<file path="src/rtl/hazard_pkg.sv">
`default_nettype none
// ============================================================================
// Module   : hazard_pkg
// Purpose  : Shared types and constants for the hazard/forwarding unit:
//            forwarding-select encodings, the per-stage record and the
//            bubble constant.
// Revision : 1.0 - initial release
// ============================================================================
package hazard_pkg;

  // Register-number width that the stage record is built with.
  localparam int REG_BITS_DFLT = 5;

  // EX operand source selects.
  localparam logic [1:0] FWD_NONE = 2'b00;  // register file value
  localparam logic [1:0] FWD_WB   = 2'b01;  // result sitting in WB
  localparam logic [1:0] FWD_MEM  = 2'b10;  // result sitting in MEM

  // What the unit remembers about the instruction occupying a stage.
  typedef struct packed {
    logic                     valid;
    logic [REG_BITS_DFLT-1:0] rs;
    logic [REG_BITS_DFLT-1:0] rt;
    logic [REG_BITS_DFLT-1:0] rd;
    logic                     regwrite;
    logic                     memread;
  } stage_rec_t;

  // Empty slot: no instruction, writes nothing.
  localparam stage_rec_t BUBBLE = stage_rec_t'('0);

  // A stage produces a value worth forwarding only if it is real, writes,
  // and does not target the hard-wired zero register.
  function automatic logic is_writer(input stage_rec_t rec);
    return rec.valid & rec.regwrite & (rec.rd != '0);
  endfunction

endpackage
`default_nettype wire

</file>
<file path="src/rtl/reg_match_nz.sv">
`default_nettype none
// ============================================================================
// Module   : reg_match_nz
// Purpose  : Register-number comparator that never reports a match on
//            register 0 (y = (a == b) & (a != 0)).
// Revision : 1.0 - initial release
// ============================================================================
module reg_match_nz #(
  parameter int REG_BITS = 5
) (
  input  logic [REG_BITS-1:0] a,
  input  logic [REG_BITS-1:0] b,
  output logic                y
);

  // Equality qualified by a non-zero register number.
  always_comb begin
    y = (a == b) && (a != '0);
  end

endmodule
`default_nettype wire

</file>
<file path="src/rtl/hazard_forward_unit.sv">
`default_nettype none
// ============================================================================
// Module   : hazard_forward_unit
// Purpose  : Tracks destination registers of in-flight instructions through
//            EX/MEM/WB of a 5-stage MIPS pipeline; generates the load-use
//            stall and the EX operand forwarding selects.
// Config   : HAZARD_STATS_EN - when defined, adds the saturating stall_count
//            output (STAT_BITS wide).
// Revision : 1.0 - initial release
// ============================================================================
module hazard_forward_unit
  import hazard_pkg::*;
#(
  parameter int REG_BITS = REG_BITS_DFLT
`ifdef HAZARD_STATS_EN
  , parameter int STAT_BITS = 16
`endif
) (
  input  logic                clk,
  input  logic                rst,
  input  logic                id_valid,
  input  logic [REG_BITS-1:0] id_rs,
  input  logic [REG_BITS-1:0] id_rt,
  input  logic [REG_BITS-1:0] id_rd,
  input  logic                id_regwrite,
  input  logic                id_memread,
  input  logic                flush,
  output logic                stall,
  output logic [1:0]          fwd_a,
  output logic [1:0]          fwd_b
`ifdef HAZARD_STATS_EN
  , output logic [STAT_BITS-1:0] stall_count
`endif
);

  // Stage records; the record width follows the package register width.
  stage_rec_t ex_q,  ex_d;
  stage_rec_t mem_q, mem_d;
  stage_rec_t wb_q,  wb_d;

  logic stall_rs_hit, stall_rt_hit;
  logic mem_rs_hit, mem_rt_hit, wb_rs_hit, wb_rt_hit;

  // Load in EX against the sources of the instruction in ID.
  reg_match_nz #(.REG_BITS(REG_BITS)) u_stall_rs (.a(ex_q.rd),  .b(id_rs),   .y(stall_rs_hit));
  reg_match_nz #(.REG_BITS(REG_BITS)) u_stall_rt (.a(ex_q.rd),  .b(id_rt),   .y(stall_rt_hit));
  // Older producers in MEM / WB against the sources of the instruction in EX.
  reg_match_nz #(.REG_BITS(REG_BITS)) u_mem_rs   (.a(mem_q.rd), .b(ex_q.rs), .y(mem_rs_hit));
  reg_match_nz #(.REG_BITS(REG_BITS)) u_mem_rt   (.a(mem_q.rd), .b(ex_q.rt), .y(mem_rt_hit));
  reg_match_nz #(.REG_BITS(REG_BITS)) u_wb_rs    (.a(wb_q.rd),  .b(ex_q.rs), .y(wb_rs_hit));
  reg_match_nz #(.REG_BITS(REG_BITS)) u_wb_rt    (.a(wb_q.rd),  .b(ex_q.rt), .y(wb_rt_hit));

  // Load-use stall; a flush squashes the consumer so it takes precedence,
  // and the stall is held off while reset is asserted.
  always_comb begin
    stall = 1'b0;
    if (!rst && id_valid && !flush && is_writer(ex_q) && ex_q.memread &&
        (stall_rs_hit || stall_rt_hit)) begin
      stall = 1'b1;
    end
  end

  // Pipeline advance: ID enters EX unless stalled or squashed, in which case
  // a bubble is inserted; MEM and WB simply follow.
  always_comb begin
    ex_d = BUBBLE;
    if (id_valid && !stall && !flush) begin
      ex_d.valid    = 1'b1;
      ex_d.rs       = id_rs;
      ex_d.rt       = id_rt;
      ex_d.rd       = id_rd;
      ex_d.regwrite = id_regwrite;
      ex_d.memread  = id_memread;
    end
    mem_d = ex_q;
    wb_d  = mem_q;
  end

  // Stage record registers; reset discards every in-flight record.
  always_ff @(posedge clk) begin
    if (rst) begin
      ex_q  <= BUBBLE;
      mem_q <= BUBBLE;
      wb_q  <= BUBBLE;
    end else begin
      ex_q  <= ex_d;
      mem_q <= mem_d;
      wb_q  <= wb_d;
    end
  end

  // Forwarding selects from registered state only; MEM is the younger
  // producer and therefore wins over WB.
  always_comb begin
    fwd_a = FWD_NONE;
    fwd_b = FWD_NONE;
    if (ex_q.valid) begin
      if (is_writer(mem_q) && mem_rs_hit)     fwd_a = FWD_MEM;
      else if (is_writer(wb_q) && wb_rs_hit)  fwd_a = FWD_WB;
      if (is_writer(mem_q) && mem_rt_hit)     fwd_b = FWD_MEM;
      else if (is_writer(wb_q) && wb_rt_hit)  fwd_b = FWD_WB;
    end
  end

  // Source fields and the load flag of MEM/WB records travel along but are
  // never consulted once the instruction has left EX.
  logic unused_rec_bits;
  assign unused_rec_bits = ^{mem_q.rs, mem_q.rt, mem_q.memread,
                             wb_q.rs,  wb_q.rt,  wb_q.memread};

`ifdef HAZARD_STATS_EN
  logic [STAT_BITS-1:0] stall_count_q, stall_count_d;

  // Count stall cycles, sticking at all-ones.
  always_comb begin
    stall_count_d = stall_count_q;
    if (stall && (stall_count_q != '1)) begin
      stall_count_d = stall_count_q + 1'b1;
    end
  end

  // Stall counter register.
  always_ff @(posedge clk) begin
    if (rst) stall_count_q <= '0;
    else     stall_count_q <= stall_count_d;
  end

  assign stall_count = stall_count_q;
`endif

endmodule
`default_nettype wire
</file>
<file path="config.mk">
export PLATFORM = asap7
export DESIGN_NAME = hazard_forward_unit
export DESIGN_NICKNAME = d
export VERILOG_FILES = /design/src/rtl/hazard_pkg.sv /design/src/rtl/reg_match_nz.sv /design/src/rtl/hazard_forward_unit.sv
export SDC_FILE = /design/constraint.sdc
export NUM_CORES = 1
export LEC_CHECK = 0
export BUFFER_PORTS_ARGS = -buffer_cell BUFx2_ASAP7_75t_R
export CAP_MARGIN = 25
export CORE_MARGIN = 3
export CORE_UTILIZATION = 25
export CORNER = WC
export DETAILED_ROUTE_END_ITERATION = 10
export PLACE_DENSITY_LB_ADDON = 0.2
export SLEW_MARGIN = 10
export SYNTH_ARGS = -nofsm -noshare
export SYNTH_HDL_FRONTEND = slang
export SYNTH_SLANG_ARGS = --single-unit
</file>
<file path="constraint.sdc">
# times in ps, capacitances in fF
create_clock -name clk -period 850 [get_ports clk]
set_clock_uncertainty 5 [all_clocks]
set_input_delay 42.5 -clock clk [delete_from_list [all_inputs] [get_ports clk]]
set_output_delay 42.5 -clock clk [all_outputs]
set_load 1 [all_outputs]
</file>
==> summary.md, run 1 <==
| Metric | Value |
|---|---|
| Capture point of the worst reg-to-reg path | `ex_q[12]$_SDFF_PP0_` |
| Setup TNS | `0 ps` |
| Dpl cell area | `23.4 µm²` |
| Post-DR vias/cell | `5.08` |
| Total track usage | `2.28%` |
| Synth top area cells | `DFFHQNx1 (46%), XNOR2x2 (16%), XOR2x2 (7.8%)` |
| Worst setup path end | `stall` |
| Most frequent cell after synthesis | `DFFHQNx1` |
| Status | `complete, no violations` |
| Clk sinks | `32` |
| MaxCap Viol Count | `0` |
| Crit path time final | `541 ps` |
| DR WL M3 | `151 µm` |
| Distinct cells, synth | `17` |
| Hold WC Path Type | `in -> reg` |
| Main combinational cell family by area after synthesis | `simple AND/OR/NAND/NOR gates` |
| Worst reg-to-reg setup slack | `422 ps` |
| Most common library cells after synthesis | `DFFHQNx1 (32), XNOR2x2 (20), NOR2x1 (18)` |
| Sequential standard cell area | `9.33 µm²` |
| Post-Synthesis Cells | `125` |
| Layout net count | `189` |
| Complex-gate fraction of the synthesized area | `0.713%` |
| Hold slack | `6.33 ps` |
| Yosys warns | `1` |
| Detail Route Antenna Nets | `0` |
| Reg-to-reg critical path startpoint | `ex_q[5]$_SDFF_PP0_` |
| Clock Pin Slew Worst Setup and Hold Paths | `45 ps` |
| CTS resizes | `0` |
| Xor and xnor area share after synthesis | `23.5%` |
| Vias in the first global route | `1296` |
| Grt ovf | `0` |
| Startpoint Class | `flop` |
| RSZ-0062 raised after global routing | `no` |
| Die Span X | `15.0 µm` |
| M4 WL post-DR | `71 µm` |
| Finished Cell Area | `25.3 µm²` |
| Final critical-path share of the clock period | `63.7%` |
| Routed M2 length | `165 µm` |
| Slew Limit Fails | `0` |
| P_leak | `0.289 µW` |
| Filler cell count in the final layout | `368` |
| P&R area growth vs syn | `23.8%` |
| Dpl hpwl | `337 µm` |
| Vias | `1183` |
| CTS root buffer | `BUFx2` |
| Slew @ Worst Pin | `196 ps` |
| Total wire length | `407 µm` |
| Initial Utilization | `26.3%` |
| I/O pin count | `26` |
| CP Max Fanout | `19` |
| Asr flop ratio synth | `0%` |
| DR DRC count | `0` |
| CTS tree | `done` |
| Number of buffers created by CTS | `5` |
| First-pass GRT wire length | `628 µm` |
| Yosys top cell by area | `DFFHQNx1` |
| Simple-gate area share of the yosys netlist | `25.7%` |
| Register bit total from synthesis | `32` |
| Pre-Repair DR Iteration Count | `3` |
| Main flop type after synthesis | `DFFHQNx1` |
| Power density cells | `2580 nW/µm²` |
| Fmax | `1850 MHz` |
| Diode count | `0` |
| CTS H-tree depth | `2` |
| Critical path class | `reg -> out` |
| Seq/Total Area, Yosys | `45.6%` |
| PortBufs | `25` |
| Worst endpoint required time | `803 ps` |
| Fin. Hold Viols | `0` |
| Area of the multi-input gates | `10.2 µm²` |
| Slew HR | `38.9%` |
| Synth Net Count | `146` |
| DIE HEIGHT | `15.0 µm` |
| Core ar. | `77.9 µm²` |
| Average wire per standard cell | `1.75 µm` |
| CP arrival | `494 ps` |
| Max clock buf depth | `2` |
| Final setup violation count | `0` |
| Core Rows | `32` |
| Pwr Total | `65.4 µW` |
| Max VDD drop | `0.580 mV` |
| Share of cells above drive strength 1 | `53.3%` |
| Nature of the critical path endpoint | `primary output` |
| Placer congestion estimate | `0.511` |
| 1st-iter DRT viols | `9` |
| Netlist Area Pre-Place | `20.5 µm²` |
| Largest net degree at the start of global routing | `20` |
| Clock latency at the later pin of the worst-skew pair | `76 ps` |
| Syn Area/Cell | `0.164 µm²` |
| Share of the synthesized area in the top cell type | `45.6%` |
| Reg2reg path depth | `4` |
| Critical Path Start | `ex_q[5]$_SDFF_PP0_` |
| Die ar. | `226 µm²` |
| Adder-cell share of the synthesized area | `0%` |
[worst max-delay path: stages (launching register included)]
cell      delay [ps]
DFFHQNx1         109
XNOR2x2           66
OR5x1             73
AO221x1          112
INVx2             24
BUFx2             34
[cell usage in the layout, fill, tap and decap left out]
cell / n
AND3x2: 1
AND4x1: 14
AND4x2: 8
AND5x1: 2
AO221x1: 1
BUFx10: 1
BUFx2: 48
DFFHQNx1: 32
INVx1: 2
INVx2: 1
INVx3: 1
NOR2x1: 18
OR3x1: 5
OR4x1: 3
OR5x1: 2
XNOR2x2: 20
XOR2x2: 10
[power breakdown]
part | switching [µW] | total (µW) | internal (µW)
clock | 11.4 | 21.3 | 9.81
combinational | 2.62 | 7.50 | 4.69
sequential | 0.836 | 36.7 | 35.7
total | 14.9 | 65.4 | 50.2
[kinds of logic after synthesis]
logic type,Yosys count
buf+inv,9
flops,32
xor+xnor,30
simple gates,53
compound gates,1
[per-stage QoR]
| step | worst slack, ps | utilization, % | cells |
|---|---|---|---|
| 2_1_floorplan | 454 | - | 125 |
| 3_3_place_gp | 400 | 30.0 | 208 |
| 3_5_place_dp | 399 | 30.0 | 208 |
| 4_1_cts | 305 | 32.5 | 233 |
| 5_1_grt | 288 | 32.5 | 233 |
| 6_report | 309 | 32.5 | 233 |
[worst min path at each step]
stage / startpoint / endpoint / slack [ps] / cells past startpoint
global placement: id_rd[2] / ex_q[4]$_SDFF_PP0_ / 69 / 2
global route: id_rd[4] / ex_q[6]$_SDFF_PP0_ / 1 / 3
detailed placement: id_rd[2] / ex_q[4]$_SDFF_PP0_ / 69 / 2
CTS: id_rd[3] / ex_q[5]$_SDFF_PP0_ / 4 / 3
finish: id_rd[2] / ex_q[4]$_SDFF_PP0_ / 6 / 3
floorplan: id_rt[4] / ex_q[11]$_SDFF_PP0_ / 42 / 1
[state kept, by name, summed over array words and instances (netlist names)]
| register | cells |
|---|---|
| mem_q | 7 |
| wb_q | 7 |
| ex_q | 18 |
[routing by layer]
metal  vias up  share of wire, %  track usage (%)
M1         522                 -                -
M2         607                41             4.36
M3          43                37             3.40
M4          11                17             2.53
M5           0               4.7             1.16
M6           0                 0                0
M7           -                 0                0
[area by class of cell]
type	count	share of cell area, %
sequential	32	36.8
clock buffer	7	2.53
tap	64	7.37
timing repair buffer	42	12.1
inverter	3	0.576
multi-input combinational	84	40.3
clock inverter	1	0.288
[timing repair]
item                                   4_1_cts  5_1_grt
endpoints found under the hold margin       17        0
hold buffers                                17        0
setup buffers                                0        0
(Power assumes the default switching activity.)
==> inputs of run 2 (changes only) <==
--- a/config.mk
+++ b/config.mk
@@ -5,6 +5,7 @@
 export SDC_FILE = /design/constraint.sdc
 export NUM_CORES = 1
 export LEC_CHECK = 0
+export ABC_AREA = 1
 export BUFFER_PORTS_ARGS = -buffer_cell BUFx2_ASAP7_75t_R
 export CAP_MARGIN = 25
 export CORE_MARGIN = 3
==> constraint.sdc (replaced) <==
# times in ps, capacitances in fF
create_clock -name clk -period 535 [get_ports clk]
set_clock_uncertainty 5 [all_clocks]
set_input_delay 26.75 -clock clk [delete_from_list [all_inputs] [get_ports clk]]
set_output_delay 26.75 -clock clk [all_outputs]
set_load 1 [all_outputs]
==> summary.md, run 2 <==
| Metric | Value |
|---|---|
| Status | `complete, no violations` |
| Diode count | `0 (unchanged)` |
| Die Span X | `15.7 µm (+4.6%)` |
| Asr flop ratio synth | `0% (unchanged)` |
| Max reg flops | `18 (unchanged)` |
| Routed M2 length | `164 µm (-0.61%)` |
| Netlist Area Pre-Place | `23.7 µm² (+16%)` |
| Post-CTS setup buffers | `0 (unchanged)` |
| Dpl hpwl | `356 µm (+5.8%)` |
| Synth Net Count | `176 (+21%)` |
| Clk sinks | `32 (unchanged)` |
| Registers with the most flip-flops | `ex_q x18, mem_q x7, wb_q x7` |
| Total wire length | `416 µm (+2.2%)` |
| Share of cells above drive strength 1 | `45.7% (-7.5 points)` |
| Core Rows | `35 (+9.4%)` |
| Placement Setup Slack | `115 ps (-284 ps)` |
| Slew @ Worst Pin | `156 ps (-39.2 ps)` |
| Post-layout util | `32.3% (-0.17 points)` |
| CTS tree | `done` |
| Most common library cells after synthesis | `DFFHQNx1 (32), NOR2x1 (25), XNOR2x2 (23)` |
| I/O pin count | `26 (unchanged)` |
| CP Cell Sequence | `XNOR2x2 -> NOR2x1 -> NAND3x1 -> AOI21x1 -> BUFx2` |
| Post-Synthesis Cells | `155 (+24%)` |
| Syn Area/Cell | `0.153 µm² (-6.7%)` |
| Commonest non-fill, non-tap cells in the layout | `BUFx2 (58), DFFHQNx1 (32), NOR2x1 (25)` |
| Layout net count | `231 (+22%)` |
| Clock latency at the later pin of the worst-skew pair | `74 ps (-2 ps)` |
| Most frequent cell after synthesis | `DFFHQNx1` |
| P&R area growth vs syn | `24.8%` |
| Pre-Repair DR Iteration Count | `2 (-1)` |
| P_leak | `0.335 µW (+16%)` |
| Slew HR | `51.1% (+12 points)` |
| Synth top area cells | `DFFHQNx1 (39%), XNOR2x2 (16%), NOR3x1 (12%)` |
| Core ar. | `91.3 µm² (+17%)` |
| Detail Route Antenna Nets | `0 (unchanged)` |
| Placer congestion estimate | `0.517 (+1.0%)` |
| Startpoint Class | `flop` |
| Setup ws final | `64.1 ps (-245 ps)` |
| Yosys warns | `1 (unchanged)` |
| Critical path class | `reg -> out` |
| Yosys top cell by area | `DFFHQNx1` |
| Distinct cells, synth | `21 (+4)` |
| 1st-iter DRT viols | `11 (+2)` |
| Die ar. | `247 µm² (+9.3%)` |
| Clock Pin Slew Worst Setup and Hold Paths | `42 ps (-3 ps)` |
| Max VDD drop | `0.906 mV (+56%)` |
| Fin. Hold Viols | `0 (unchanged)` |
| Post-DR vias/cell | `4.51 (-11%)` |
| Finished Cell Area | `29.5 µm² (+17%)` |
| M4 WL post-DR | `60 µm (-15%)` |
| PortBufs | `25 (unchanged)` |
| Commonest non-fill, non-tap cell in the layout | `BUFx2` |
| Dpl cell area | `27.1 µm² (+16%)` |
| Register bit total from synthesis | `32 (unchanged)` |
| Final critical-path share of the clock period | `88.0%` |
| Max clock buf depth | `2 (unchanged)` |
| Power density cells | `3590 nW/µm² (+39%)` |
| Crit path time final | `471 ps` |
| Grt ovf | `0 (unchanged)` |
| Setup TNS | `0 ps (unchanged)` |
| DIE HEIGHT | `15.7 µm (+4.6%)` |
| Seq/Total Area, Yosys | `39.4% (-6.2 points)` |
| Total track usage | `2.16% (-0.12 points)` |
| RSZ-0062 raised after global routing | `no` |
| Initial Utilization | `25.9% (-0.33 points)` |
| Worst endpoint required time | `503 ps (-299 ps)` |
| CTS root buffer | `BUFx2` |
| Vias | `1264 (+6.8%)` |
| Hold WC Path Type | `in -> reg` |
| Pwr Total | `106 µW (+62%)` |
| Average wire per standard cell | `1.49 µm (-15%)` |
| DR WL M3 | `168 µm (+11%)` |
| Slew Limit Fails | `0 (unchanged)` |
| CP Max Fanout | `9 (-10)` |
| Share of the synthesized area in the top cell type | `39.4% (-6.2 points)` |
| Reg with most FFs | `ex_q` |
| Nature of the critical path endpoint | `primary output` |
| Fmax | `2120 MHz` |
| DR DRC count | `0 (unchanged)` |
| Final setup violation count | `0 (unchanged)` |
| Main flop type after synthesis | `DFFHQNx1` |
| MaxCap Viol Count | `0 (unchanged)` |
| Number of buffers created by CTS | `5 (unchanged)` |
| Largest stage delay on the critical path | `114 ps (+2 ps)` |
| First-pass GRT wire length | `646 µm (+2.9%)` |
| CP arrival | `439 ps (-55 ps)` |
| Vias in the first global route | `1340 (+3.4%)` |
| Slowest stage cell, crit path | `DFFHQNx1` |
| Largest net degree at the start of global routing | `15 (-25%)` |
| CTS H-tree depth | `2 (unchanged)` |
==> run 2: cell types whose count changed after synthesis, sizes merged, moves of 5 or more <==
cell   delta
AND4     -21
NOR2      +8
INV      +16
NAND3     +5
AND3      +8
NOR3     +17
==> run 2: power by group <==
group	internal [µW]	leakage [µW]	switching (µW)
Clock	15.0	0.00990	17.5
Combinational	9.03	0.242	6.08
Sequential	56.8	0.0826	1.35
==> run 2: logic make-up after synthesis <==
| group | count (synthesis) | synth area share (%) |
|---|---|---|
| AO/OA/AOI/OAI | 4 | 2.46 |
| XOR/XNOR | 30 | 20.3 |
| buffers and inverters | 25 | 7.08 |
| flip-flops | 32 | 39.4 |
| AND/OR/NAND/NOR | 64 | 30.7 |
==> run 2: worst max-delay path, delay by kind of cell, from the launching register on <==
kind | cells | cell delay (ps)
and+or+nand+nor | 2 | 43
DFF | 1 | 114
buffers and inverters | 1 | 61
AOI/OAI and AO/OA | 1 | 78
xor gates and xnor gates | 1 | 70
==> run 2: layout make-up <==
cell class	count	area (µm²)
clock buffer	7	0.642
multi-input combinational	98	12.7
sequential	32	9.33
fill	413	61.8
timing repair buffer	54	4.02
inverter	19	0.831
tap	70	2.04
==> run 2: layer usage <==
metal	global-route usage, %	vias to the layer above	part of all wire [%]
M7	0	-	0
M6	0	0	0
M5	0.949	0	5.3
M4	2.00	15	14
M3	3.58	37	40
M2	4.21	624	39
M1	-	588	-
==> run 2: repair_timing <==
item,in CTS,in global routing
hold endpoints to repair,18,5
resized for setup,0,0
hold buffers,20,5
==> run 2: final timing paths <==
kind / start / end / slack, ps / depth (start not counted)
hold / removal: id_rd[3] / ex_q[5]$_SDFF_PP0_ / 4 / 4
hold reg to reg: ex_q[1]$_SDFF_PP0_ / mem_q[1]$_SDFF_PP0_ / 72 / 1
setup reg to reg: ex_q[4]$_SDFF_PP0_ / ex_q[12]$_SDFF_PP0_ / 111 / 6
setup / recovery: ex_q[4]$_SDFF_PP0_ / stall / 64 / 5
==> run 2: metrics by stage <==
stage / instances / hold WS [ps]
after CTS: 275 / 0.398
final: 280 / 3.75
after detailed placement: 248 / 47.4
after floorplan: 155 / 33.6
after global placement: 248 / 47.9
after global routing: 280 / 0.419
==> inputs of run 3 (changes only) <==
--- a/config.mk
+++ b/config.mk
@@ -5,8 +5,8 @@
 export SDC_FILE = /design/constraint.sdc
 export NUM_CORES = 1
 export LEC_CHECK = 0
-export ABC_AREA = 1
-export BUFFER_PORTS_ARGS = -buffer_cell BUFx2_ASAP7_75t_R
+export ABC_AREA = 0
+export BUFFER_PORTS_ARGS = -buffer_cell BUFx3_ASAP7_75t_R
 export CAP_MARGIN = 25
 export CORE_MARGIN = 3
 export CORE_UTILIZATION = 25
==> summary.md, run 3 (synthesis results as in run 1) <==
| Metric | Value |
|---|---|
| Clock Pin Slew Worst Setup and Hold Paths | `49 ps (+7 ps)` |
| Max reg flops | `18 (unchanged)` |
| Total track usage | `2.29% (+0.14 points)` |
| Crit-path leading delay family | `flip-flops` |
| NetSw | `24.5 µW (-1.6%)` |
| Reg2reg path depth | `4 (-2)` |
| Core ar. | `77.9 µm² (-15%)` |
| Initial Utilization | `26.3% (+0.33 points)` |
| Filler cell count in the final layout | `376 (-9.0%)` |
| Worst setup path end | `stall` |
| Grt ovf | `0 (unchanged)` |
| Buffers plus inverters on the worst setup path | `2 (+1)` |
| CP arrival | `465 ps (+26 ps)` |
| Pwr Total | `104 µW (-1.6%)` |
| Capture point of the worst reg-to-reg path | `ex_q[10]$_SDFF_PP0_` |
| MaxCap Viol Count | `0 (unchanged)` |
| Total wire length | `412 µm (-0.96%)` |
| Hold slack | `6.60 ps (+2.85 ps)` |
| Global routing's busiest layer | `M2` |
| Fin. Hold Viols | `0 (unchanged)` |
| Placer congestion estimate | `0.504 (-2.5%)` |
| Clock Power Share | `30.6% (about the same)` |
| Post-DR vias/cell | `5.17 (+15%)` |
| Post-Layout Cell Count | `251 (-10%)` |
| Commonest non-fill, non-tap cells in the layout | `BUFx2 (40), DFFHQNx1 (32), BUFx3 (25)` |
| Power density cells | `3870 nW/µm² (+7.8%)` |
| I/O pin count | `26 (unchanged)` |
| Crit path time final | `497 ps (+26.3 ps)` |
| CTS tree | `done` |
| Status | `complete, no violations` |
| Combinational share of power | `13.7% (-0.8 points)` |
| CP Max Fanout | `19 (+10)` |
| Largest stage delay on the critical path | `110 ps (-4 ps)` |
| Die Span X | `15.0 µm (-4.4%)` |
| First-pass GRT wire length | `644 µm (-0.31%)` |
| CTS root buffer | `BUFx2` |
| Final critical-path share of the clock period | `92.9% (+4.9 points)` |
| Post-layout util | `34.6% (+2.3 points)` |
| P&R area growth vs syn | `31.9%` |
| Critical Path Start | `ex_q[3]$_SDFF_PP0_` |
| Layout net count | `207 (-10%)` |
| Largest net degree at the start of global routing | `20 (+5)` |
| Hold WC Path Type | `in -> reg` |
| Detail Route Antenna Nets | `0 (unchanged)` |
| Core Rows | `32 (-8.6%)` |
| Die ar. | `226 µm² (-8.5%)` |
| Commonest non-fill, non-tap cell in the layout | `BUFx2` |
| CP Cell Sequence | `XNOR2x2 -> OR5x1 -> AO221x2 -> INVx2 -> BUFx3` |
| Share of cells above drive strength 1 | `58.3% (+13 points)` |
| 1st-iter DRT viols | `31 (+20)` |
| Grt M4 use | `2.57% (+0.57 points)` |
| RSZ-0062 raised after global routing | `no` |
| Slowest stage cell, crit path | `DFFHQNx1` |
| M2 GRT Util | `4.49% (+0.28 points)` |
| Dpl cells | `208 (-16%)` |
| Diode count | `0 (unchanged)` |
| DIE HEIGHT | `15.0 µm (-4.4%)` |
| Slew HR | `42.5% (-8.7 points)` |
| Nature of the critical path endpoint | `primary output` |
| Fraction of power spent switching nets | `23.5% (about the same)` |
| Dpl hpwl | `333 µm (-6.3%)` |
| Fmax | `2010 MHz (-5.3%)` |
| Reg-to-reg critical path startpoint | `ex_q[3]$_SDFF_PP0_` |
| Slew Limit Fails | `0 (unchanged)` |
| Reg power frac | `55.8% (+0.9 points)` |
| DR DRC count | `0 (unchanged)` |
| Registers with the most flip-flops | `ex_q x18, mem_q x7, wb_q x7` |
| Average wire per standard cell | `1.64 µm (+10%)` |
| Setup TNS | `0 ps (unchanged)` |
| Worst reg-to-reg setup slack | `136 ps (+24 ps)` |
| Startpoint Class | `flop` |
| Slew @ Worst Pin | `184 ps (+27.8 ps)` |
| Clock latency at the later pin of the worst-skew pair | `74 ps (about the same)` |
| PortBufs | `25 (unchanged)` |
| Pre-Repair DR Iteration Count | `2 (unchanged)` |
| Number of buffers created by CTS | `5 (unchanged)` |
| P_int | `79.5 µW (-1.5%)` |
| Vias in the first global route | `1320 (-1.5%)` |
| Max clock buf depth | `2 (unchanged)` |
| Max VDD drop | `0.892 mV (-1.6%)` |
| Critical path class | `reg -> out` |
| Grt M3 use | `3.60% (+0.021 points)` |
| WP depth | `5 (unchanged)` |
| Vias | `1298 (+2.7%)` |
| CTS H-tree depth | `2 (unchanged)` |
| Final setup violation count | `0 (unchanged)` |
| Worst endpoint required time | `503 ps (about the same)` |
| Reg with most FFs | `ex_q` |
| Clk sinks | `32 (unchanged)` |
| P_leak | `0.320 µW (-4.4%)` |
[run 3: cell count changes in the layout (fill, tap and decap cells not counted), moves of 7 or more]
cell / before / now
INVx1: 19 / 2
AND4x1: 1 / 14
BUFx2: 58 / 40
NOR2x1: 25 / 18
AND3x1: 9 / 0
BUFx3: 0 / 25
NOR3x1: 17 / 0
AND4x2: 0 / 8
[run 3: metal layers]
layer | vias to the layer above | routed length (µm)
M1 | 558 | -
M2 | 677 | 167
M3 | 56 | 160
M4 | 7 | 70
M5 | 0 | 13
M6 | 0 | 0
M7 | - | 0
[run 3: final cells by class]
class	count	area, µm²	share of cell area [%]
Clock buffer	7	0.598	2.22
Clock inverter	1	0.0729	0.270
Inverter	3	0.146	0.541
Multi-Input combinational cell	84	10.2	37.9
Sequential cell	32	9.33	34.6
Tap cell	64	1.87	6.92
Timing Repair Buffer	60	4.74	17.6
[run 3: power groups by stage]
stage | registers (µW) | logic (µW) | clock network (µW)
2_1_floorplan | 60.3 | 7.64 | 0
3_3_place_gp | 60.5 | 10.8 | 0
3_5_place_dp | 60.6 | 10.9 | 0
4_1_cts | 58.2 | 14.3 | 32.6
5_1_grt | 58.3 | 14.9 | 34.4
6_report | 58.2 | 14.2 | 31.9
[run 3: worst reg2reg max path, stage by stage, from the launching register on]
cell	delay, ps
DFFHQNx1	110
XNOR2x2	66
OR5x1	72
AO221x2	94
AND4x2	51
[run 3: how the worst min path moves through the flow]
stage	from	endpoint	cells past startpoint	slack (ps)
6_report	rst	wb_q[1]$_SDFF_PP0_	3	7
5_1_grt	rst	wb_q[1]$_SDFF_PP0_	3	3
4_1_cts	rst	wb_q[17]$_SDFF_PP0_	3	6
3_5_place_dp	id_rd[3]	ex_q[5]$_SDFF_PP0_	2	51
3_3_place_gp	id_rd[1]	ex_q[3]$_SDFF_PP0_	2	51
2_1_floorplan	id_rt[4]	ex_q[11]$_SDFF_PP0_	1	26
[run 3: repair_timing]
action                     4_1_cts  5_1_grt
hold endpoints to repair        31        0
gates resized for setup          0        1
hold buffers                    35        0
setup endpoints to repair        0        1
setup buffers                    0        0
[run 3: per-stage QoR]
| stage | instance area, µm² | setup slack [ps] |
|---|---|---|
| 2_1_floorplan | 20.5 | 155 |
| 3_5_place_dp | 23.7 | 103 |
| 4_1_cts | 27.0 | 11.1 |
| 3_3_place_gp | 23.7 | 110 |
| 6_report | 27.0 | 37.8 |
| 5_1_grt | 27.0 | 22.9 |
